This run uses the IHP SG13G2 PDK with a modified .lib file. The gates' delay, capacitance and power values were changed, so the results differ from those of the original IHP SG13G2. The other PDK files (.lef, .gds, wire RC) are unchanged.

### src/rtl/lift_pkg.sv
// Shared types and sizing helper for the lift motion sequencer.
package lift_pkg;

    localparam int FLOOR_W = 4;

    typedef logic [FLOOR_W-1:0] floor_t;

    typedef enum logic [1:0] {
        IDLE = 2'd0,
        LOAD = 2'd1,
        MOVE = 2'd2,
        DOOR = 2'd3
    } lift_state_t;

    // Width that holds (max(a,b) - 1); never below one bit.
    function automatic int tick_width(input int a, input int b);
        int m;
        m = (a > b) ? a : b;
        return (m <= 2) ? 1 : $clog2(m);
    endfunction

endpackage

### src/rtl/lift_tick_timer.sv
// Loadable down-counter paced by the sequencer; shared by the travel and door phases.
module lift_tick_timer #(
    parameter int W = 3
) (
    input  logic         clk,
    input  logic         rst,
    input  logic         load,
    input  logic [W-1:0] load_val,
    input  logic         en,
    output logic         zero
);

    logic [W-1:0] r_count;

    always_ff @(posedge clk or posedge rst) begin
        if (rst) begin
            r_count <= '0;
        end else if (load) begin
            r_count <= load_val;
        end else if (en && (r_count != '0)) begin
            r_count <= r_count - W'(1);
        end
    end

    assign zero = (r_count == '0);

endmodule

### src/rtl/lift_motion_ctrl.sv
// Per-lift motion sequencer: pops one floor request, steps the car floor by floor, holds the door.
// Optional macro LIFT_ESTOP_EN adds an estop input that freezes motion and door timing.
module lift_motion_ctrl
    import lift_pkg::*;
#(
    parameter int NUM_FLOORS  = 16,
    parameter int FLOOR_TICKS = 8,
    parameter int DOOR_TICKS  = 4,
    parameter int RESET_FLOOR = 0
) (
    input  logic       clk,
    input  logic       rst,
`ifdef LIFT_ESTOP_EN
    input  logic       estop,
`endif
    input  logic       q_empty,
    input  logic [3:0] q_dout,
    output logic       q_rd,
    output logic [3:0] curr_floor,
    output logic       motor_up,
    output logic       motor_dn,
    output logic       door_open,
    output logic       arrived,
    output logic       req_drop,
    output logic       busy
);

    localparam int            TW           = tick_width(FLOOR_TICKS, DOOR_TICKS);
    localparam logic [TW-1:0] FLOOR_RELOAD = TW'(FLOOR_TICKS - 1);
    localparam logic [TW-1:0] DOOR_RELOAD  = TW'(DOOR_TICKS - 1);
    localparam floor_t        RST_FLOOR    = floor_t'(RESET_FLOOR);

    lift_state_t   r_state;
    lift_state_t   w_state_nxt;
    floor_t        r_curr_floor;
    floor_t        r_target;
    floor_t        w_floor_nxt;
    floor_t        w_target_nxt;
    floor_t        w_step_floor;
    logic          w_estop;
    logic          w_going_up;
    logic          w_target_oor;
    logic          w_tmr_load;
    logic          w_tmr_en;
    logic          w_tmr_zero;
    logic [TW-1:0] w_tmr_val;

`ifdef LIFT_ESTOP_EN
    assign w_estop = estop;
`else
    assign w_estop = 1'b0;
`endif

    // Valid targets keep the step direction pointing inward, so the floor never leaves range.
    assign w_going_up   = (r_target > r_curr_floor);
    assign w_step_floor = w_going_up ? (r_curr_floor + floor_t'(1)) : (r_curr_floor - floor_t'(1));
    assign w_target_oor = ({1'b0, r_target} >= 5'(NUM_FLOORS));

    lift_tick_timer #(.W(TW)) u_timer (
        .clk      (clk),
        .rst      (rst),
        .load     (w_tmr_load),
        .load_val (w_tmr_val),
        .en       (w_tmr_en),
        .zero     (w_tmr_zero)
    );

    always_ff @(posedge clk or posedge rst) begin
        if (rst) begin
            r_state <= IDLE;
        end else begin
            r_state <= w_state_nxt;
        end
    end

    always_ff @(posedge clk or posedge rst) begin
        if (rst) begin
            r_curr_floor <= RST_FLOOR;
            r_target     <= RST_FLOOR;
        end else begin
            r_curr_floor <= w_floor_nxt;
            r_target     <= w_target_nxt;
        end
    end

    always_comb begin
        w_state_nxt  = r_state;
        w_floor_nxt  = r_curr_floor;
        w_target_nxt = r_target;
        w_tmr_load   = 1'b0;
        w_tmr_val    = '0;
        w_tmr_en     = 1'b0;
        q_rd         = 1'b0;
        motor_up     = 1'b0;
        motor_dn     = 1'b0;
        door_open    = 1'b0;
        arrived      = 1'b0;
        req_drop     = 1'b0;
        case (r_state)
            IDLE: begin
                if (!q_empty && !w_estop) begin
                    w_target_nxt = q_dout;
                    w_state_nxt  = LOAD;
                end
            end
            LOAD: begin
                q_rd = 1'b1;
                if (w_target_oor) begin
                    req_drop    = 1'b1;
                    w_state_nxt = IDLE;
                end else if (r_target == r_curr_floor) begin
                    arrived     = 1'b1;
                    w_state_nxt = DOOR;
                    w_tmr_load  = 1'b1;
                    w_tmr_val   = DOOR_RELOAD;
                end else begin
                    w_state_nxt = MOVE;
                    w_tmr_load  = 1'b1;
                    w_tmr_val   = FLOOR_RELOAD;
                end
            end
            MOVE: begin
                if (!w_estop) begin
                    motor_up = w_going_up;
                    motor_dn = (r_target < r_curr_floor);
                    w_tmr_en = 1'b1;
                    if (w_tmr_zero) begin
                        w_floor_nxt = w_step_floor;
                        w_tmr_load  = 1'b1;
                        w_tmr_val   = FLOOR_RELOAD;
                        if (w_step_floor == r_target) begin
                            arrived     = 1'b1;
                            w_state_nxt = DOOR;
                            w_tmr_val   = DOOR_RELOAD;
                        end
                    end
                end
            end
            DOOR: begin
                door_open = 1'b1;
                if (!w_estop) begin
                    w_tmr_en = 1'b1;
                    if (w_tmr_zero) begin
                        w_state_nxt = IDLE;
                    end
                end
            end
            default: w_state_nxt = IDLE;
        endcase
    end

    assign curr_floor = r_curr_floor;
    assign busy       = (r_state != IDLE);

endmodule

### config.mk
export PLATFORM = ihp-sg13g2
export DESIGN_NAME = lift_motion_ctrl
export DESIGN_NICKNAME = d
export VERILOG_FILES = /design/src/rtl/lift_pkg.sv /design/src/rtl/lift_tick_timer.sv /design/src/rtl/lift_motion_ctrl.sv
export SDC_FILE = /design/constraint.sdc
export NUM_CORES = 1
export LEC_CHECK = 0
export BUFFER_PORTS_ARGS = -buffer_cell sg13g2_buf_2
export CORE_AREA = 18 18 81 84
export DETAILED_ROUTE_END_ITERATION = 10
export DIE_AREA = 0 0 99 102
export LIB_FILES = /design/modified/sg13g2_stdcell_typ_1p20V_25C.lib
export PLACE_DENSITY = 0.75
export RECOVER_POWER = 50
export SYNTH_ARGS = -nofsm -noshare
export SYNTH_HDL_FRONTEND = slang
export SYNTH_SLANG_ARGS = --single-unit
### constraint.sdc
create_clock -name clk -period 5.2 [get_ports clk]
set_clock_uncertainty 0.1 [all_clocks]
set_input_delay 1.3 -clock clk [delete_from_list [all_inputs] [get_ports clk]]
set_output_delay 1.3 -clock clk [all_outputs]
set_load 0.1 [all_outputs]
### ihp-sg13g2_excerpts/config.mk
# Excerpt of ihp-sg13g2/config.mk
# The design's config.mk overrides what is set with ?=.
export DONT_USE_CELLS += \
sg13g2_lgcp_1 \
sg13g2_sighold \
sg13g2_slgcp_1 \
sg13g2_dfrbp_2
export MIN_ROUTING_LAYER    ?= Metal2
export MAX_ROUTING_LAYER    ?= Metal5
### ihp-sg13g2_excerpts/tech.lef
# Excerpt of ihp-sg13g2/lef/sg13g2_tech.lef
LAYER Metal2
  TYPE ROUTING ;
  DIRECTION VERTICAL ;
  PITCH 0.48 ;
  WIDTH 0.20 ;
END Metal2
LAYER Metal3
  TYPE ROUTING ;
  DIRECTION HORIZONTAL ;
  PITCH 0.42 ;
  WIDTH 0.20 ;
END Metal3
LAYER Metal4
  TYPE ROUTING ;
  DIRECTION VERTICAL ;
  PITCH 0.48 ;
  WIDTH 0.20 ;
END Metal4
LAYER Metal5
  TYPE ROUTING ;
  DIRECTION HORIZONTAL ;
  PITCH 0.42 ;
  WIDTH 0.20 ;
END Metal5
# Excerpt of ihp-sg13g2/lef/sg13g2_stdcell.lef
SITE CoreSite
  CLASS CORE ;
  SIZE 0.48 BY 3.78 ;
END CoreSite
### ihp-sg13g2_excerpts/setRC.tcl
# Excerpt of ihp-sg13g2/setRC.tcl
# kohm/um and pF/um, for estimates until the routed wires are extracted.
set_layer_rc -layer Metal2 -resistance 2.53519E-03 -capacitance 1.69121E-04
set_layer_rc -layer Metal3 -resistance 1.54329E-03 -capacitance 1.82832E-04
set_layer_rc -layer Metal4 -resistance 6.31424E-04 -capacitance 1.66454E-04
set_layer_rc -layer Metal5 -resistance 6.84051E-04 -capacitance 8.57431E-05
set_wire_rc -signal -resistance 2.07259E-03 -capacitance 1.73072E-04
set_wire_rc -clock -resistance 2.48603E-03 -capacitance 1.44812E-04
### ihp-sg13g2_excerpts/modified/cells.lib
/* modified .lib (not the original values) */
/* An excerpt, not the whole library; the values are the modified ones that the flow read. It holds,
   for a selection of cell families, the type with the most total area after synthesis of run 1. It
   also covers part of the worst setup path after layout of run 1. Delay tables are given for some
   arcs of that path, cut to the rows and columns near its slews and loads. Of an arc's conditions,
   only those that set its delay on the path are kept. The other tables are samples, cut to their
   first index points. Other cells, attributes and tables are omitted. */
/* /design/modified/sg13g2_stdcell_typ_1p20V_25C.lib (modified) */
library (sg13g2_stdcell_typ_1p20V_25C) {
  delay_model : table_lookup;
  capacitive_load_unit (1,pf);
  leakage_power_unit : "1pW";
  time_unit : "1ns";
  voltage_unit : "1V";
  nom_voltage : 1.2;
  power_lut_template (POWER_7x7ds1) {
    variable_1 : input_transition_time;
    variable_2 : total_output_net_capacitance;
  }
  lu_table_template (TIMING_DELAY_7x7ds1) {
    variable_1 : input_net_transition;
    variable_2 : total_output_net_capacitance;
  }
  power_lut_template (passive_POWER_7x1ds1) {
    variable_1 : input_transition_time;
  }
  cell (sg13g2_a21o_1) {
    area : 12.7008;
    pin (X) {
      direction : "output";
      function : "((A1*A2)+B1)";
      max_capacitance : 0.3;
      timing () {
        related_pin : "A1";
        timing_sense : positive_unate;
        timing_type : combinational;
        when : "!B1";
        cell_fall (TIMING_DELAY_7x7ds1) {
          index_1 ("0.0966, 0.174");
          index_2 ("0.001, 0.0234");
          values ( \
            "0.0963121, 0.147122", \
            "0.112182, 0.164384" \
          );
        }
      }
    }
    pin (A1) {
      direction : "input";
      capacitance : 0.00255453;
      rise_capacitance : 0.00254738;
      fall_capacitance : 0.00256168;
    }
    pin (A2) {
      direction : "input";
      capacitance : 0.0026389;
      rise_capacitance : 0.00268031;
      fall_capacitance : 0.00259748;
    }
    pin (B1) {
      direction : "input";
      capacitance : 0.00247373;
      rise_capacitance : 0.0025342;
      fall_capacitance : 0.00241327;
    }
  }
  cell (sg13g2_a21oi_1) {
    area : 9.072;
    cell_leakage_power : 170.571;
    pin (Y) {
      direction : "output";
      function : "!((A1*A2)+B1)";
      max_capacitance : 0.3;
      internal_power () {
        related_pin : "B1";
        rise_power (POWER_7x7ds1) {
          index_1 ("0.0186, 0.0966, 0.174");
          index_2 ("0.001, 0.0234, 0.039");
          values ( \
            "0.00176382, 0.00211574, 0.00208328", \
            "0.00171707, 0.00192001, 0.00195778", \
            "0.00183819, 0.0018598, 0.0019066" \
          );
        }
      }
    }
    pin (A1) {
      direction : "input";
      capacitance : 0.00283308;
      rise_capacitance : 0.00280676;
      fall_capacitance : 0.0028594;
    }
    pin (A2) {
      direction : "input";
      capacitance : 0.00286652;
      rise_capacitance : 0.00291007;
      fall_capacitance : 0.00282297;
    }
    pin (B1) {
      direction : "input";
      capacitance : 0.00270559;
      rise_capacitance : 0.00277187;
      fall_capacitance : 0.00263932;
    }
  }
  cell (sg13g2_and4_1) {
    area : 14.5152;
    cell_leakage_power : 238.497;
    pin (X) {
      direction : "output";
      function : "(A*B*C*D)";
      max_capacitance : 0.3;
      timing () {
        related_pin : "A";
        timing_sense : positive_unate;
        timing_type : combinational;
        cell_rise (TIMING_DELAY_7x7ds1) {
          index_1 ("0.0186, 0.0966, 0.174");
          index_2 ("0.001, 0.0234");
          values ( \
            "0.10468, 0.180918", \
            "0.132351, 0.20922", \
            "0.154951, 0.232663" \
          );
        }
      }
    }
    pin (A) {
      direction : "input";
      capacitance : 0.00279633;
      rise_capacitance : 0.00278055;
      fall_capacitance : 0.00281211;
    }
    pin (B) {
      direction : "input";
      capacitance : 0.00294503;
      rise_capacitance : 0.00298571;
      fall_capacitance : 0.00290435;
    }
    pin (C) {
      direction : "input";
      capacitance : 0.0029396;
      rise_capacitance : 0.00299126;
      fall_capacitance : 0.00288794;
    }
    pin (D) {
      direction : "input";
      capacitance : 0.002949;
      rise_capacitance : 0.0030118;
      fall_capacitance : 0.00288619;
    }
  }
  cell (sg13g2_buf_2) {
    area : 9.072;
    pin (X) {
      direction : "output";
      function : "A";
      max_capacitance : 0.6;
      timing () {
        related_pin : "A";
        timing_sense : positive_unate;
        timing_type : combinational;
        cell_rise (TIMING_DELAY_7x7ds1) {
          index_1 ("0.0966, 0.174");
          index_2 ("0.078, 0.1296");
          values ( \
            "0.2939, 0.395281", \
            "0.33024, 0.431746" \
          );
        }
      }
    }
    pin (A) {
      direction : "input";
      capacitance : 0.00272403;
      rise_capacitance : 0.00276952;
      fall_capacitance : 0.00267854;
    }
  }
  cell (sg13g2_buf_4) {
    area : 14.5152;
    cell_leakage_power : 586.996;
    pin (X) {
      direction : "output";
      function : "A";
      max_capacitance : 1.2;
    }
    pin (A) {
      direction : "input";
      capacitance : 0.00385024;
      rise_capacitance : 0.00401357;
      fall_capacitance : 0.00368691;
    }
  }
  cell (sg13g2_dfrbpq_1) {
    area : 48.9888;
    cell_leakage_power : 1021.03;
    pin (Q) {
      direction : "output";
      function : "IQ";
      max_capacitance : 0.3;
      timing () {
        related_pin : "CLK";
        timing_sense : non_unate;
        timing_type : rising_edge;
        cell_rise (TIMING_DELAY_7x7ds1) {
          index_1 ("0.0186, 0.0966, 0.174");
          index_2 ("0.0234, 0.039, 0.0648");
          values ( \
            "0.321256, 0.384064, 0.488276", \
            "0.376568, 0.439544, 0.543237", \
            "0.413612, 0.476573, 0.580249" \
          );
        }
      }
    }
    pin (CLK) {
      direction : "input";
      capacitance : 0.00218805;
      rise_capacitance : 0.00234579;
      fall_capacitance : 0.00200402;
      internal_power () {
        rise_power (passive_POWER_7x1ds1) {
          index_1 ("0.0186, 0.0966");
          values ( \
            "0.0140294, 0.0135388" \
          );
        }
      }
    }
    pin (D) {
      direction : "input";
      capacitance : 0.0011215;
      rise_capacitance : 0.00111353;
      fall_capacitance : 0.00112948;
    }
    pin (RESET_B) {
      direction : "input";
      capacitance : 0.00401846;
      rise_capacitance : 0.00402631;
      fall_capacitance : 0.00401192;
    }
    ff (IQ,IQN) {
      clear : "RESET_B'";
      clocked_on : "CLK";
      next_state : "D";
    }
  }
  cell (sg13g2_inv_1) {
    area : 5.4432;
    cell_leakage_power : 113.406;
    pin (Y) {
      direction : "output";
      function : "!(A)";
      max_capacitance : 0.3;
      timing () {
        related_pin : "A";
        timing_sense : negative_unate;
        timing_type : combinational;
        cell_rise (TIMING_DELAY_7x7ds1) {
          index_1 ("0.0186, 0.0966");
          index_2 ("0.001, 0.0234");
          values ( \
            "0.0252946, 0.104423", \
            "0.0489951, 0.156676" \
          );
        }
      }
    }
    pin (A) {
      direction : "input";
      capacitance : 0.00286745;
      rise_capacitance : 0.0029192;
      fall_capacitance : 0.00281571;
    }
  }
  cell (sg13g2_mux2_1) {
    area : 18.144;
    cell_leakage_power : 532.092;
    pin (X) {
      direction : "output";
      function : "(!S*A0)+(S*A1)";
      max_capacitance : 0.3;
      timing () {
        related_pin : "A0";
        timing_sense : positive_unate;
        timing_type : combinational;
        cell_rise (TIMING_DELAY_7x7ds1) {
          index_1 ("0.0186, 0.0966");
          index_2 ("0.001, 0.0234, 0.039");
          values ( \
            "0.101091, 0.191455, 0.248255", \
            "0.146533, 0.237323, 0.294246" \
          );
        }
      }
    }
    pin (A0) {
      direction : "input";
      capacitance : 0.00300299;
      rise_capacitance : 0.00304885;
      fall_capacitance : 0.00295713;
    }
    pin (A1) {
      direction : "input";
      capacitance : 0.00311538;
      rise_capacitance : 0.00316105;
      fall_capacitance : 0.00306971;
    }
    pin (S) {
      direction : "input";
      capacitance : 0.00545433;
      rise_capacitance : 0.00550432;
      fall_capacitance : 0.00540435;
    }
  }
  cell (sg13g2_nand2_1) {
    area : 7.2576;
    cell_leakage_power : 121.868;
    pin (Y) {
      direction : "output";
      function : "!(A*B)";
      max_capacitance : 0.3;
    }
    pin (A) {
      direction : "input";
      capacitance : 0.00328996;
      rise_capacitance : 0.00333751;
      fall_capacitance : 0.00324241;
    }
    pin (B) {
      direction : "input";
      capacitance : 0.00339506;
      rise_capacitance : 0.00352947;
      fall_capacitance : 0.00326063;
    }
  }
  cell (sg13g2_nand2b_1) {
    area : 9.072;
    pin (Y) {
      direction : "output";
      function : "!(!A_N*B)";
      max_capacitance : 0.3;
      timing () {
        related_pin : "A_N";
        timing_sense : positive_unate;
        timing_type : combinational;
        cell_rise (TIMING_DELAY_7x7ds1) {
          index_1 ("0.174, 0.3294, 0.6408");
          index_2 ("0.001, 0.0234");
          values ( \
            "0.162907, 0.264878", \
            "0.208253, 0.313652", \
            "0.269523, 0.384406" \
          );
        }
      }
    }
    pin (A_N) {
      direction : "input";
      capacitance : 0.00255609;
      rise_capacitance : 0.00259019;
      fall_capacitance : 0.00252198;
    }
    pin (B) {
      direction : "input";
      capacitance : 0.00344892;
      rise_capacitance : 0.00358383;
      fall_capacitance : 0.00331403;
    }
  }
  cell (sg13g2_nor2b_1) {
    area : 9.072;
    cell_leakage_power : 201.9;
    pin (Y) {
      direction : "output";
      function : "!(A+!B_N)";
      max_capacitance : 0.3;
    }
    pin (A) {
      direction : "input";
      capacitance : 0.00283578;
      rise_capacitance : 0.00290746;
      fall_capacitance : 0.00276409;
    }
    pin (B_N) {
      direction : "input";
      capacitance : 0.00219795;
      rise_capacitance : 0.00222725;
      fall_capacitance : 0.00216867;
    }
  }
  cell (sg13g2_nor4_1) {
    area : 10.8864;
    pin (Y) {
      direction : "output";
      function : "!(A+B+C+D)";
      max_capacitance : 0.3;
      timing () {
        related_pin : "D";
        timing_sense : negative_unate;
        timing_type : combinational;
        cell_rise (TIMING_DELAY_7x7ds1) {
          index_1 ("0.3294, 0.6408");
          index_2 ("0.001, 0.0234");
          values ( \
            "0.160719, 0.509555", \
            "0.205636, 0.625754" \
          );
        }
      }
    }
    pin (A) {
      direction : "input";
      capacitance : 0.00289715;
      rise_capacitance : 0.00286383;
      fall_capacitance : 0.00293046;
    }
    pin (B) {
      direction : "input";
      capacitance : 0.00291291;
      rise_capacitance : 0.00290405;
      fall_capacitance : 0.00292176;
    }
    pin (C) {
      direction : "input";
      capacitance : 0.00288316;
      rise_capacitance : 0.00289658;
      fall_capacitance : 0.00286973;
    }
    pin (D) {
      direction : "input";
      capacitance : 0.00274761;
      rise_capacitance : 0.00283673;
      fall_capacitance : 0.00265851;
    }
  }
  cell (sg13g2_o21ai_1) {
    area : 9.072;
    cell_leakage_power : 246.948;
    pin (Y) {
      direction : "output";
      function : "!((A1+A2)*B1)";
      max_capacitance : 0.3;
      timing () {
        related_pin : "A1";
        timing_sense : negative_unate;
        timing_type : combinational;
        cell_rise (TIMING_DELAY_7x7ds1) {
          index_1 ("0.0186, 0.0966");
          index_2 ("0.001, 0.0234, 0.039");
          values ( \
            "0.0528048, 0.176665, 0.261477", \
            "0.0753252, 0.202265, 0.287301" \
          );
        }
      }
      internal_power () {
        related_pin : "B1";
        rise_power (POWER_7x7ds1) {
          index_1 ("0.0186, 0.0966");
          index_2 ("0.001, 0.0234, 0.039");
          values ( \
            "0.00122556, 0.00159721, 0.00159169", \
            "0.00111457, 0.0014264, 0.00145461" \
          );
        }
      }
    }
    pin (A1) {
      direction : "input";
      capacitance : 0.00364127;
      rise_capacitance : 0.00374131;
      fall_capacitance : 0.00354123;
    }
    pin (A2) {
      direction : "input";
      capacitance : 0.00360785;
      rise_capacitance : 0.00380974;
      fall_capacitance : 0.00340595;
    }
    pin (B1) {
      direction : "input";
      capacitance : 0.0034664;
      rise_capacitance : 0.00356359;
      fall_capacitance : 0.00336921;
    }
  }
  cell (sg13g2_or2_1) {
    area : 9.072;
    cell_leakage_power : 247.024;
    pin (X) {
      direction : "output";
      function : "(A+B)";
      max_capacitance : 0.3;
      timing () {
        related_pin : "A";
        timing_sense : positive_unate;
        timing_type : combinational;
        cell_rise (TIMING_DELAY_7x7ds1) {
          index_1 ("0.0186, 0.0966, 0.174");
          index_2 ("0.001, 0.0234");
          values ( \
            "0.0772224, 0.167607", \
            "0.128137, 0.219238", \
            "0.160971, 0.253264" \
          );
        }
      }
    }
    pin (A) {
      direction : "input";
      capacitance : 0.00229594;
      rise_capacitance : 0.00228715;
      fall_capacitance : 0.00230472;
    }
    pin (B) {
      direction : "input";
      capacitance : 0.00213632;
      rise_capacitance : 0.00218453;
      fall_capacitance : 0.0020881;
    }
  }
  cell (sg13g2_tielo) {
    area : 7.2576;
    cell_leakage_power : 82.1442;
    pin (L_LO) {
      direction : "output";
      function : "0";
    }
  }
  cell (sg13g2_xnor2_1) {
    area : 14.5152;
    cell_leakage_power : 313.575;
    pin (Y) {
      direction : "output";
      function : "!(A^B)";
      max_capacitance : 0.3;
      timing () {
        related_pin : "A";
        timing_sense : non_unate;
        timing_type : combinational;
        cell_rise (TIMING_DELAY_7x7ds1) {
          index_1 ("0.0186, 0.0966, 0.174");
          index_2 ("0.001, 0.0234");
          values ( \
            "0.042429, 0.145404", \
            "0.0639115, 0.170495", \
            "0.0772568, 0.192166" \
          );
        }
      }
    }
    pin (A) {
      direction : "input";
      capacitance : 0.00601532;
      rise_capacitance : 0.00605083;
      fall_capacitance : 0.0059798;
    }
    pin (B) {
      direction : "input";
      capacitance : 0.00544449;
      rise_capacitance : 0.00546728;
      fall_capacitance : 0.0054217;
    }
  }
}
The following results are with the modified .lib, not the original.
## Word-level counts from Yosys, hierarchy flattened

Cells that the tools add are included.

| word-level totals | value |
|---|---|
| input bits | 7 |
| bits in registers | 13 |
| bits in writable memories | 0 |
| memories kept | 0 |
| bits in read-only memories | 0 |
| latch bits | 0 |
| logic and storage cells | 53 |

| operators by class | value |
|---|---|
| equal/unequal tests | 9 |
| add/sub/neg operators | 3 |
| reductions and logical operators | 10 |
| $lt $le $gt $ge | 2 |
| muxes and demuxes | 24 |
| divide/modulo/power cells | 0 |
| multiply operators | 0 |
| bitwise operators | 1 |
| shift operators | 0 |

Operators with widths:

| operator | count |
|---|---|
| 2-to-1 mux 3 bit | 5 |
| 2-to-1 mux 1 bit | 10 |
| equality test 4 bit | 2 |
| 2-to-1 mux 2 bit | 4 |
| case mux 2 bit (4 select lines) | 1 |
| case mux 3 bit (2 select lines) | 1 |
| adder 4 x 1 -> 4 bit (second input constant) | 1 |
| equality test 2 bit (second input constant) | 2 |
| > comparator 4 bit | 1 |
| < comparator 4 bit | 1 |
| 2-to-1 mux 4 bit | 1 |
| inequality test 2 x 1 -> 1 bit (second input constant) | 2 |
| inequality test 2 bit (second input constant) | 2 |
| case mux 1 bit (2 select lines) | 2 |
| AND reduction 2 bit | 2 |
| AND reduction 4 bit | 1 |
| nonzero test 2 bit | 2 |
| subtractor 4 x 1 -> 4 bit (second input constant) | 1 |
| logical NOT 3 bit | 1 |
| nonzero test 3 bit | 1 |
| subtractor 3 x 1 -> 3 bit (second input constant) | 1 |
| equality test 2 x 1 -> 1 bit (second input constant) | 1 |
| logical NOT 2 bit | 1 |
| OR reduction 2 bit | 1 |
| 2 further kinds | 2 |

## Depth between registers and ports, before layout

Gate-level depths: netlist of run 1.

| depth | value |
|---|---|
| depth after elaboration | 7 |
| mapped depth | 7 |
| gate-level depth less buffers | 6 |

## Cells and area by module

A second synthesis of run 1 with hierarchy kept.

| second synthesis, totals | value |
|---|---|
| cell total of the unflattened synthesis | 126 |
| area, all modules | 1,816.0 µm² |

By module, submodules not included:

| module | sequential area each (µm²) | area an instance (µm²) | times used | cells each |
|---|---|---|---|---|
| lift_motion_ctrl | 489.9 | 1,523.9 | 1 | 108 |
| lift_tick_timer | 147.0 | 292.1 | 1 | 18 |

## Least setup slack after synthesis of run 1

OpenSTA, ideal clock, no wires.

| timing path | value |
|---|---|
| path type | reg2out |
| start point | register r_curr_floor[3] (netlist: curr_floor[3]) |
| end point | output port arrived |
| path slack | 1,301 ps |
| path buffers | 0 |
| stages on the path, launching flop included | 7 |
| data required time | 3,800 ps |
| data arrival time | 2,499 ps |
| cell sequence | dfrbpq_1 -> nand2b_2 -> nand4_1 -> nor4_1 -> o21ai_1 -> a21o_1 -> o21ai_1 |

| on the way | value |
|---|---|
| cells in the longest elaborated chain, start to end | 6 |

Ends and longest elaborated chain:

| what | RTL line | text |
|---|---|---|
| from (decl) | lift_motion_ctrl.sv:35 | `floor_t r_curr_floor;` |
| from (signal assigned) | lift_motion_ctrl.sv:81 | `r_curr_floor <= w_floor_nxt;` |
| subtractor 4 x 1 -> 4 bit, or another cell as far along | lift_motion_ctrl.sv:56 | `assign w_step_floor = w_going_up ? (r_curr_floor + floor_t'(1)) : (r_curr_floor - floor_t'(1));` |
| 2-to-1 mux 4 bit | lift_motion_ctrl.sv:56 |  |
| equality test 4 bit | lift_motion_ctrl.sv:131 | `if (w_step_floor == r_target) begin` |
| 2-to-1 mux 1 bit | lift_motion_ctrl.sv:131 |  |
| 2-to-1 mux 1 bit | lift_motion_ctrl.sv:127 | `if (w_tmr_zero) begin` |
| case mux 1 bit (2 select lines) * | lift_motion_ctrl.sv:99 | `case (r_state)` |
| to (decl) | lift_motion_ctrl.sv:23 | `output logic arrived,` |

Every way passes the cells marked *; elsewhere a longest branch is shown, timed or not.

## Worst setup path after layout of run 1

Ends and elaborated chain as after synthesis.

## Use of the excerpt's cells after synthesis of run 1

Instances and area:

| library cell | count | area (µm²) |
|---|---|---|
| dfrbpq_1 | 13 | 636.9 |
| a21oi_1 | 13 | 117.9 |
| o21ai_1 | 10 | 90.7 |
| xnor2_1 | 5 | 72.6 |
| inv_1 | 13 | 70.8 |
| nor2b_1 | 7 | 63.5 |
| nand2_1 | 7 | 50.8 |
| a21o_1 | 3 | 38.1 |
| mux2_1 | 2 | 36.3 |
| nor4_1 | 3 | 32.7 |
| and4_1 | 2 | 29.0 |
| or2_1 | 3 | 27.2 |
| nand2b_1 | 2 | 18.1 |
| buf_4 | 1 | 14.5 |
| tielo | 1 | 7.3 |
| types not in the excerpt (14) | 32 | 360.9 |
| total | 117 | 1,667.3 |

## Worst setup path after layout of run 1, arc by arc

Loads are pin plus wire capacitance. Wire resistance can move a delay away from a plain table lookup.

| start of the path | value |
|---|---|
| path type | reg2out |
| launch clock arrival | 0.2366 ns |

Arcs:

| library cell | arc | transitions | wire delay to the input (ns) | input slew (ns) | load capacitance (pF) | cell delay (ns) |
|---|---|---|---|---|---|---|
| dfrbpq_1 | CLK->Q | rise->rise | 0.0000 | 0.0797 | 0.0345 | 0.4093 |
| nand2b_1 | A_N->Y | rise->rise | 0.0002 | 0.2104 | 0.0176 | 0.2495 |
| nand4_1 | A->Y | rise->fall | 0.0002 | 0.1510 | 0.0284 | 0.5079 |
| nor4_1 | D->Y | fall->rise | 0.0006 | 0.5137 | 0.0046 | 0.2492 |
| o21ai_1 | A2->Y | rise->fall | 0.0000 | 0.2291 | 0.0158 | 0.1334 |
| a21o_1 | A1->X | fall->fall | 0.0002 | 0.0997 | 0.0077 | 0.1122 |
| o21ai_1 | A1->Y | fall->rise | 0.0001 | 0.0323 | 0.0048 | 0.0780 |
| buf_2 | A->X | rise->rise | 0.0001 | 0.1108 | 0.1023 | 0.3473 |

| end of the path | value |
|---|---|
| data arrival time | 2.3263 ns |
| data required time | 3.8000 ns |
| path slack | 1.4737 ns |

The following results are with the modified .lib, not the original.
==> results of run 1 <==
==> cells by family after synthesis <==
family	Yosys count	synth area share [%]
AO/OA/AOI/OAI	32	19.1
buffers and inverters	15	5.55
other	1	0.435
multiplexers	3	3.37
flip-flops	13	38.2
XOR/XNOR	7	6.09
AND/OR/NAND/NOR	46	27.2
==> layout make-up <==
class                   count  area share, %
clock buffers               4           1.88
inverters                  13           3.86
flip-flops and latches     13           34.8
multi-input cells          88           50.1
repair buffers             19           9.01
tie cells                   1          0.396
==> sequential cells by signal (all words and copies together), names as in the netlist <==
signal and count:
r_target 4, r_state 2, u_timer.r_count 3, curr_floor 4
==> where the power goes <==
part           switching (W)  internal (W)  total [W]
sequential         0.0000379      0.000254   0.000292
clock              0.0000175     0.0000111  0.0000288
combinational       0.000261      0.000111   0.000372
==> routing by layer <==
layer   routed length [um]  vias up  share of wire (%)
Metal4                 141        0                4.7
Metal1                   -      460                  -
Metal3                1310       32                 43
Metal5                   0        -                  0
Metal2                1570      410                 52
==> worst min path at each step <==
stage                         startpoint                         to  slack, ns
3_3_place_gp      r_state[0]$_DFFE_PP0P_     r_state[0]$_DFFE_PP0P_       0.30
6_report          r_state[0]$_DFFE_PP0P_     r_state[0]$_DFFE_PP0P_       0.34
5_1_grt           r_state[0]$_DFFE_PP0P_     r_state[0]$_DFFE_PP0P_       0.37
2_1_floorplan     r_state[0]$_DFFE_PP0P_     r_state[0]$_DFFE_PP0P_       0.27
4_1_cts           r_state[0]$_DFFE_PP0P_     r_state[0]$_DFFE_PP0P_       0.34
3_5_place_dp   curr_floor[0]$_DFFE_PP0P_  curr_floor[0]$_DFFE_PP0P_       0.30
==> stage by stage <==
step | hold WS, ns | area, um^2
after detailed placement | 0.299 | 1810
final | 0.340 | 1830
after CTS | 0.342 | 1850
after floorplan | 0.270 | 1670
after global routing | 0.372 | 1830
after global placement | 0.295 | 1810
==> layout by cell type (no fill, tap or decap), types with 3 or more instances in the layout <==
| master | instances |
|---|---|
| o21ai_1 | 10 |
| or2_1 | 3 |
| nor4_1 | 3 |
| buf_1 | 5 |
| nand2_1 | 7 |
| nor3_1 | 4 |
| inv_1 | 13 |
| nand2b_1 | 3 |
| dfrbpq_1 | 13 |
| a21o_1 | 3 |
| nor2b_1 | 7 |
| a22oi_1 | 4 |
| xnor2_1 | 5 |
| nor2_1 | 8 |
| buf_2 | 18 |
| a21oi_1 | 13 |
==> reports/metrics.yaml, run 1 <==
grt:
  gr-max-usage-layer: "Metal2"
  grt_use_metal2_pct: 12.0
  antenna_found_initial: 0
  grt_pass1_vias: 873
  track_usage_pct: 4.54
  grt_max_degree: 9
  overflow: 0
  metal3_usage_pct: 6.65
  grt_use_metal4_pct: 0
  grt_pass1_wl_um: 5020
sta:
  slew_headroom_pct: 79.5
  setup_viol: 0
  tns_ns: 0
  grt_setup_unrepaired: "false"
  hold_violations: 0
  fin_crit_ns: 3.73
  drv_fanout: 0
  finalCritPeriodShare_pct: 71.7
  worst_pin_slew_ns: 0.514
  setup_ws_ns: 1.47
  fmax_mhz: 268
  finalMaxSlewViolations: 0
placement:
  dp_cells: 134
  place.gp.congestion: 0.471
  dpl.hpwl_um: 2350
  numPortBuffers: 16
  place_ws_ns: 1.84
logic_synthesis:
  netlist.area_leader.share_pct: 38.2
  synth_cell_types: 29
  synth_commonest_cells: "13 x a21oi_1, 13 x dfrbpq_1, 13 x inv_1, 10 x o21ai_1, 8 x nor2_1"
  synth_area_leaders: "dfrbpq_1 38%, a21oi_1 7.1%, o21ai_1 5.4%"
  synth_area_um2: 1670
  yosysTopAreaCell: "dfrbpq_1"
  synthCells: 117
  yosysSeqAreaShare_pct: 38.2
  synth.avg_cell_area_um2: 14.3
  syn_nets: 124
  synth_warnings: 1
  ys.flop_type: "dfrbpq_1"
  ys_ff_latch: 13
finish:
  final_util_pct: 45.7
  synthToLayoutAreaGrowth_pct: 9.90
  final-instance-count-excl-fill: 138
  final_layout_size_suffix_gt1_share_pct: 15.9
  multi_input_area_um2: 918
  regArea_um2: 637
  nets: 146
  diodes: 0
  fillers: 258
worst_setup_path:
  critical_path_depth: 7
  reg2regPathDepth: 6
  critPathLaunchType: "register"
  crit_path_cell_trace: "nand2b_1 -> nand4_1 -> nor4_1 -> o21ai_1 -> a21o_1 -> o21ai_1 -> buf_2"
  r2r-end: "r_state[0]$_DFFE_PP0P_"
  cpMostUsedCell: "o21ai_1"
  slowest_stage: "nand4_1"
  crit_path_max_incr_delay_ns: 0.51
  end_kind: "output pin"
  r2r_slack_ns: 3.21
  crit_start: "curr_floor[3]$_DFFE_PP0P_"
  critPathBufInv: 1
  timing.rr.start: "curr_floor[3]$_DFFE_PP0P_"
  criticalPathCategory: "reg2out"
  path_max_fanout: 7
  crit_end: "arrived"
  required_ns: 3.80
  crit_family: "simple AND/OR/NAND/NOR gates"
  crit_arrival_ns: 2.33
routing:
  drt_iter0_drc: 80
  routedWlPerCell_um: 21.8
  vias: 902
  drt_first_pass_iters: 4
  ant_nets: 0
  viasPerCell: 6.54
  remaining_drc_errors: 0
  drt-total-wl_um: 3020
clock_tree:
  cts_hold_buf: 0
  cts_num_sinks: 13
  clockRootBuffer: "buf_2"
  cts_buffer_depth: 2
  cts_resized: 0
  clk_latency_ns: 0.25
  postCtsSetupRepairBufs: 0
  cts_buffers: 3
  h-tree-depth: 1
  clk_pin_slew_ns: 0.10
  cts_tree: "built"
floorplan:
  core_area_um2: 4010
  die_y_um: 102
  die_w_um: 99
  tap_cells: 0
  die_area_um2: 10100
  initial_utilization_pct: 41.6
  rows: 17
  io_pins: 18
job:
  cap_violations: 0
worst_hold_path:
  whs_path_depth: 1
  min_path_type: "reg2reg"
pwr:
  finalPower_w: 0.000692
  leakagePower_nw: 208
  worst_ir_drop_vdd_mv: 2.71
  powerDensity_nw_per_um2: 378
run_status:
  status: "finished, final reports clean"
No activity file was read; power rests on OpenSTA's default activity.
==> inputs of run 2 (changes only) <==
Clock period 5.2 ns to 3.6 ns, I/O delays scaled along.
The following results are with the modified .lib, not the original.
==> run 2 against run 1 <==
Compared with the run above: total power grew 44%; sequential power up 44%; via count fell by 7.3%; clock power grew 44%; die area unchanged; critical path depth unchanged; non-clock buffer count unchanged; wire length is 3.4% lower; cell area increased by 0.40%; final cell count stayed put; sequential cell count stayed put; sequential share of layout area shrank 0.14 points.
==> reports/metrics.yaml, run 2 (same netlist as run 1, synthesis figures left out) <==
run_status:
  status: "finished, final reports clean"
sta:
  whs_ns: 0.331
  finalMaxSlewViolations: 0
  hold_violations: 0
  setup_viol: 0
  slew_headroom_pct: 80.0
  finalCritPeriodShare_pct: 90.5
  worst_pin_slew_ns: 0.501
  grt_setup_unrepaired: "false"
  fmax_mhz: 307
  fin_crit_ns: 3.26
  drv_fanout: 0
  tns_ns: 0
pwr:
  internal_power_w: 0.000545
  worst_ir_drop_vdd_mv: 3.71
  switching_share_pct: 45.4
  pwr-share-comb_pct: 53.7
  powerDensity_nw_per_um2: 543
  finalPower_w: 0.000999
  seq_power_share_pct: 42.1
  leakagePower_nw: 209
  pwr-share-clk_pct: 4.2
  p_switching_w: 0.000453
finish:
  final_cell_mix: "19 x buf_2, 13 x a21oi_1, 13 x inv_1, 13 x dfrbpq_1, 10 x o21ai_1"
  synthToLayoutAreaGrowth_pct: 10.3
  mostFrequentLayoutCell: "buf_2"
  final-instance-count-excl-fill: 138
  fillers: 253
  nets: 146
  diodes: 0
  final_layout_size_suffix_gt1_share_pct: 17.4
  regArea_um2: 637
  final_util_pct: 45.9
  multi_input_area_um2: 924
routing:
  drt_iter0_drc: 88
  viasPerCell: 6.06
  drt-total-wl_um: 2910
  vias: 836
  ant_nets: 0
  remaining_drc_errors: 0
  drt_first_pass_iters: 4
  routedWlPerCell_um: 21.1
clock_tree:
  clk_pin_slew_ns: 0.08
  cts_buffer_depth: 2
  cts_buffers: 3
  clk_latency_ns: 0.25
  cts_num_sinks: 13
  h-tree-depth: 1
  cts_tree: "built"
  cts_resized: 0
  clockRootBuffer: "buf_2"
  postCtsSetupRepairBufs: 0
  cts_hold_buf: 0
placement:
  dp_cells: 134
  dpl.hpwl_um: 2370
  numPortBuffers: 16
  place.gp.congestion: 0.471
worst_setup_path:
  crit_arrival_ns: 2.26
  path_max_fanout: 7
  required_ns: 2.60
  critPathLaunchType: "register"
  criticalPathCategory: "reg2out"
  r2r_slack_ns: 1.62
  end_kind: "output pin"
floorplan:
  core_area_um2: 4010
  io_pins: 18
  tap_cells: 0
  die_area_um2: 10100
  die_w_um: 99
  die_y_um: 102
  initial_utilization_pct: 41.6
  rows: 17
grt:
  grt_pass1_wl_um: 4840
  overflow: 0
  grt_pass1_vias: 850
  grt_max_degree: 9
  track_usage_pct: 4.32
  antenna_found_initial: 0
job:
  cap_violations: 0
worst_hold_path:
  min_path_type: "reg2reg"
-- run 2: cell count changes in the layout (fill, tap and decap cells not counted) --
cell | previous run | this run
buf_2 | 18 | 19
nand2b_1 | 3 | 2
buf_1 | 5 | 4
nand2b_2 | 2 | 3
-- run 2: area by class of cell --
| cell class | instances | share of cell area, % |
|---|---|---|
| multi-input combinational | 88 | 50.2 |
| sequential | 13 | 34.6 |
| timing repair buffer | 19 | 9.07 |
| inverter | 13 | 3.85 |
| clock buffer | 4 | 1.87 |
| tie | 1 | 0.394 |
-- run 2: metal layers --
metal   vias to the layer above  wire (um)  GRT usage [%]
Metal5                        -          0              0
Metal4                        0         77              0
Metal3                       16       1230           6.43
Metal2                      361       1600           11.3
Metal1                      459          -              -
-- run 2: path summary, 6_finish.rpt --
kind                                      startpoint                         to  depth (start not counted)
setup / recovery           curr_floor[3]$_DFFE_PP0P_                    arrived                          7
hold / removal             curr_floor[0]$_DFFE_PP0P_  curr_floor[0]$_DFFE_PP0P_                          1
min in group asynchronous                        rst     r_state[0]$_DFFE_PP0P_                          2
max in group asynchronous                        rst    r_target[3]$_DFFE_PP0P_                          3
setup reg to reg           curr_floor[3]$_DFFE_PP0P_     r_state[0]$_DFFE_PP0P_                          6
hold reg to reg            curr_floor[0]$_DFFE_PP0P_  curr_floor[0]$_DFFE_PP0P_                          1
-- run 2: critical path: stages (launching register included) --
cell,delay [ns]
dfrbpq_1,0.40
nand2b_2,0.26
nand4_1,0.47
o21ai_1,0.21
nand2_1,0.16
a21o_1,0.11
o21ai_1,0.07
buf_2,0.35
-- run 2: stage by stage --
step           area [um^2]  setup WS, ns
2_1_floorplan         1670         0.101
3_3_place_gp          1810         0.735
3_5_place_dp          1810         0.660
4_1_cts               1850         0.349
5_1_grt               1840        0.0749
6_report              1840         0.343
-- run 2: power by group through the flow --
| stage | sequential [W] | clock, W | combinational, W |
|---|---|---|---|
| 2_1_floorplan | 0.000490 | 0 | 0.000378 |
| 3_3_place_gp | 0.000425 | 0 | 0.000530 |
| 3_5_place_dp | 0.000429 | 0 | 0.000535 |
| 4_1_cts | 0.000422 | 0.0000439 | 0.000537 |
| 5_1_grt | 0.000429 | 0.0000486 | 0.000582 |
| 6_report | 0.000421 | 0.0000415 | 0.000537 |
==> inputs of run 3 (changes only) <==
Settings changed: PLACE_DENSITY 0.75 to default.
The following results are with the modified .lib, not the original.
==> run 3 against run 2 <==
Compared with the run above: maximum frequency shrank 0.46%; largest power group unchanged; count of clock-buffer cells in the layout unchanged; cell area unchanged; total power up 0.16%; sequential share of layout area did not move; largest cell class unchanged; critical path type unchanged; clock power up 5%; highest routed layer unchanged.
==> reports/metrics.yaml, run 3 (same netlist as run 1, synthesis figures left out) <==
run_status:
  status: "finished, final reports clean"
routing:
  viasPerCell: 6.34
  drt_iter0_drc: 115
  wl_metal2_um: 1510
  vias: 875
  wl_metal4_um: 138
  drt-total-wl_um: 3020
  routedWlPerCell_um: 21.9
  remaining_drc_errors: 0
  drt_first_pass_iters: 4
  wl_metal3_um: 1380
  ant_nets: 0
worst_setup_path:
  end_kind: "output pin"
  timing.rr.start: "r_target[3]$_DFFE_PP0P_"
  slowest_stage: "nand4_1"
  crit_path_max_incr_delay_ns: 0.48
  criticalPathCategory: "reg2out"
  required_ns: 2.60
  crit_family: "simple AND/OR/NAND/NOR gates"
  crit_start: "r_target[3]$_DFFE_PP0P_"
  crit_arrival_ns: 2.27
  crit_path_cell_trace: "nand2b_2 -> nand4_1 -> nor4_1 -> o21ai_1 -> a21o_1 -> o21ai_1 -> buf_2"
  critPathLaunchType: "register"
  critPathBufInv: 1
  cpMostUsedCell: "o21ai_1"
  path_max_fanout: 6
clock_tree:
  cts_num_sinks: 13
  postCtsSetupRepairBufs: 0
  cts_tree: "built"
  cts_resized: 0
  h-tree-depth: 1
  clk_latency_ns: 0.25
  cts_buffer_depth: 2
  cts_hold_buf: 0
  clk_pin_slew_ns: 0.10
  clockRootBuffer: "buf_2"
  cts_buffers: 3
floorplan:
  die_w_um: 99
  core_area_um2: 4010
  die_area_um2: 10100
  rows: 17
  die_y_um: 102
  tap_cells: 0
  io_pins: 18
  initial_utilization_pct: 41.6
finish:
  fillers: 249
  mostFrequentLayoutCell: "buf_2"
  synthToLayoutAreaGrowth_pct: 10.3
  diodes: 0
  final_layout_size_suffix_gt1_share_pct: 17.4
  nets: 146
  final_cell_mix: "19 x buf_2, 13 x a21oi_1, 13 x inv_1, 13 x dfrbpq_1, 10 x o21ai_1"
placement:
  dpl.hpwl_um: 2440
  place.gp.congestion: 0.473
  numPortBuffers: 16
pwr:
  powerDensity_nw_per_um2: 544
  leakagePower_nw: 210
  worst_ir_drop_vdd_mv: 14.5
worst_hold_path:
  min_path_type: "reg2reg"
  worstHoldStart: "r_state[0]$_DFFE_PP0P_"
sta:
  finalCritPeriodShare_pct: 90.9
  grt_setup_unrepaired: "false"
  fin_crit_ns: 3.27
  drv_fanout: 0
  fmax_mhz: 306
  hold_violations: 0
  setup_viol: 0
  slew_headroom_pct: 80.7
  tns_ns: 0
  worst_pin_slew_ns: 0.485
  finalMaxSlewViolations: 0
  whs_ns: 0.335
grt:
  grt_max_degree: 9
  antenna_found_initial: 0
  overflow: 0
  grt_pass1_vias: 860
  track_usage_pct: 4.42
  grt_pass1_wl_um: 5050
job:
  cap_violations: 0
## run 3: cell counts in the layout (fill, tap and decap cells not counted)
No cell type changed its count.
## run 3: metal layers
metal   track usage (%)  vias to the layer above  share of wire [%]
Metal1                -                      458                  -
Metal4                0                        0                4.6
Metal2             11.7                      383                 50
Metal5                0                        -                  0
Metal3             6.54                       34                 46
## run 3: cell type report
type	instances	area [um^2]	area share, %
Clock buffer	4	34.5	1.87
Inverter	13	70.8	3.85
Multi-Input combinational cell	88	924	50.2
Sequential cell	13	637	34.6
Tie cell	1	7.26	0.394
Timing Repair Buffer	19	167	9.07
## run 3: path summary, 6_finish.rpt
path / end / slack [ns] / depth (start not counted)
setup / recovery: arrived / 0.33 / 7
hold / removal: r_state[0]$_DFFE_PP0P_ / 0.33 / 1
setup reg to reg: r_state[0]$_DFFE_PP0P_ / 1.61 / 6
hold reg to reg: r_state[0]$_DFFE_PP0P_ / 0.33 / 1
max in group asynchronous: curr_floor[1]$_DFFE_PP0P_ / 2.03 / 3
min in group asynchronous: r_target[0]$_DFFE_PP0P_ / 0.98 / 2
## run 3: worst reg2reg max path, stage delays in order (launching register included)
cell,delay (ns)
dfrbpq_1,0.40
nand2b_2,0.25
nand4_1,0.48
o21ai_1,0.20
nand4_1,0.21
a21o_1,0.12
a22oi_1,0.05
## run 3: power by group
part | total [W] | internal, W | switching (W)
combinational | 0.000540 | 0.000163 | 0.000377
clock | 0.0000434 | 0.0000161 | 0.0000271
sequential | 0.000418 | 0.000366 | 0.0000515
total | 0.00100 | 0.000545 | 0.000456
## run 3: stage by stage
stage                     cells  utilization (%)  area (um^2)  setup WS, ns  power (W)
after detailed placement    134             45.2         1810         0.665   0.000966
after CTS                   138             46.1         1850         0.345    0.00101
after global placement      134             45.2         1810         0.716   0.000960
after floorplan             117                -         1670         0.101   0.000867
final                       138             45.9         1840         0.328    0.00100
after global routing        138             45.9         1840         0.105    0.00107
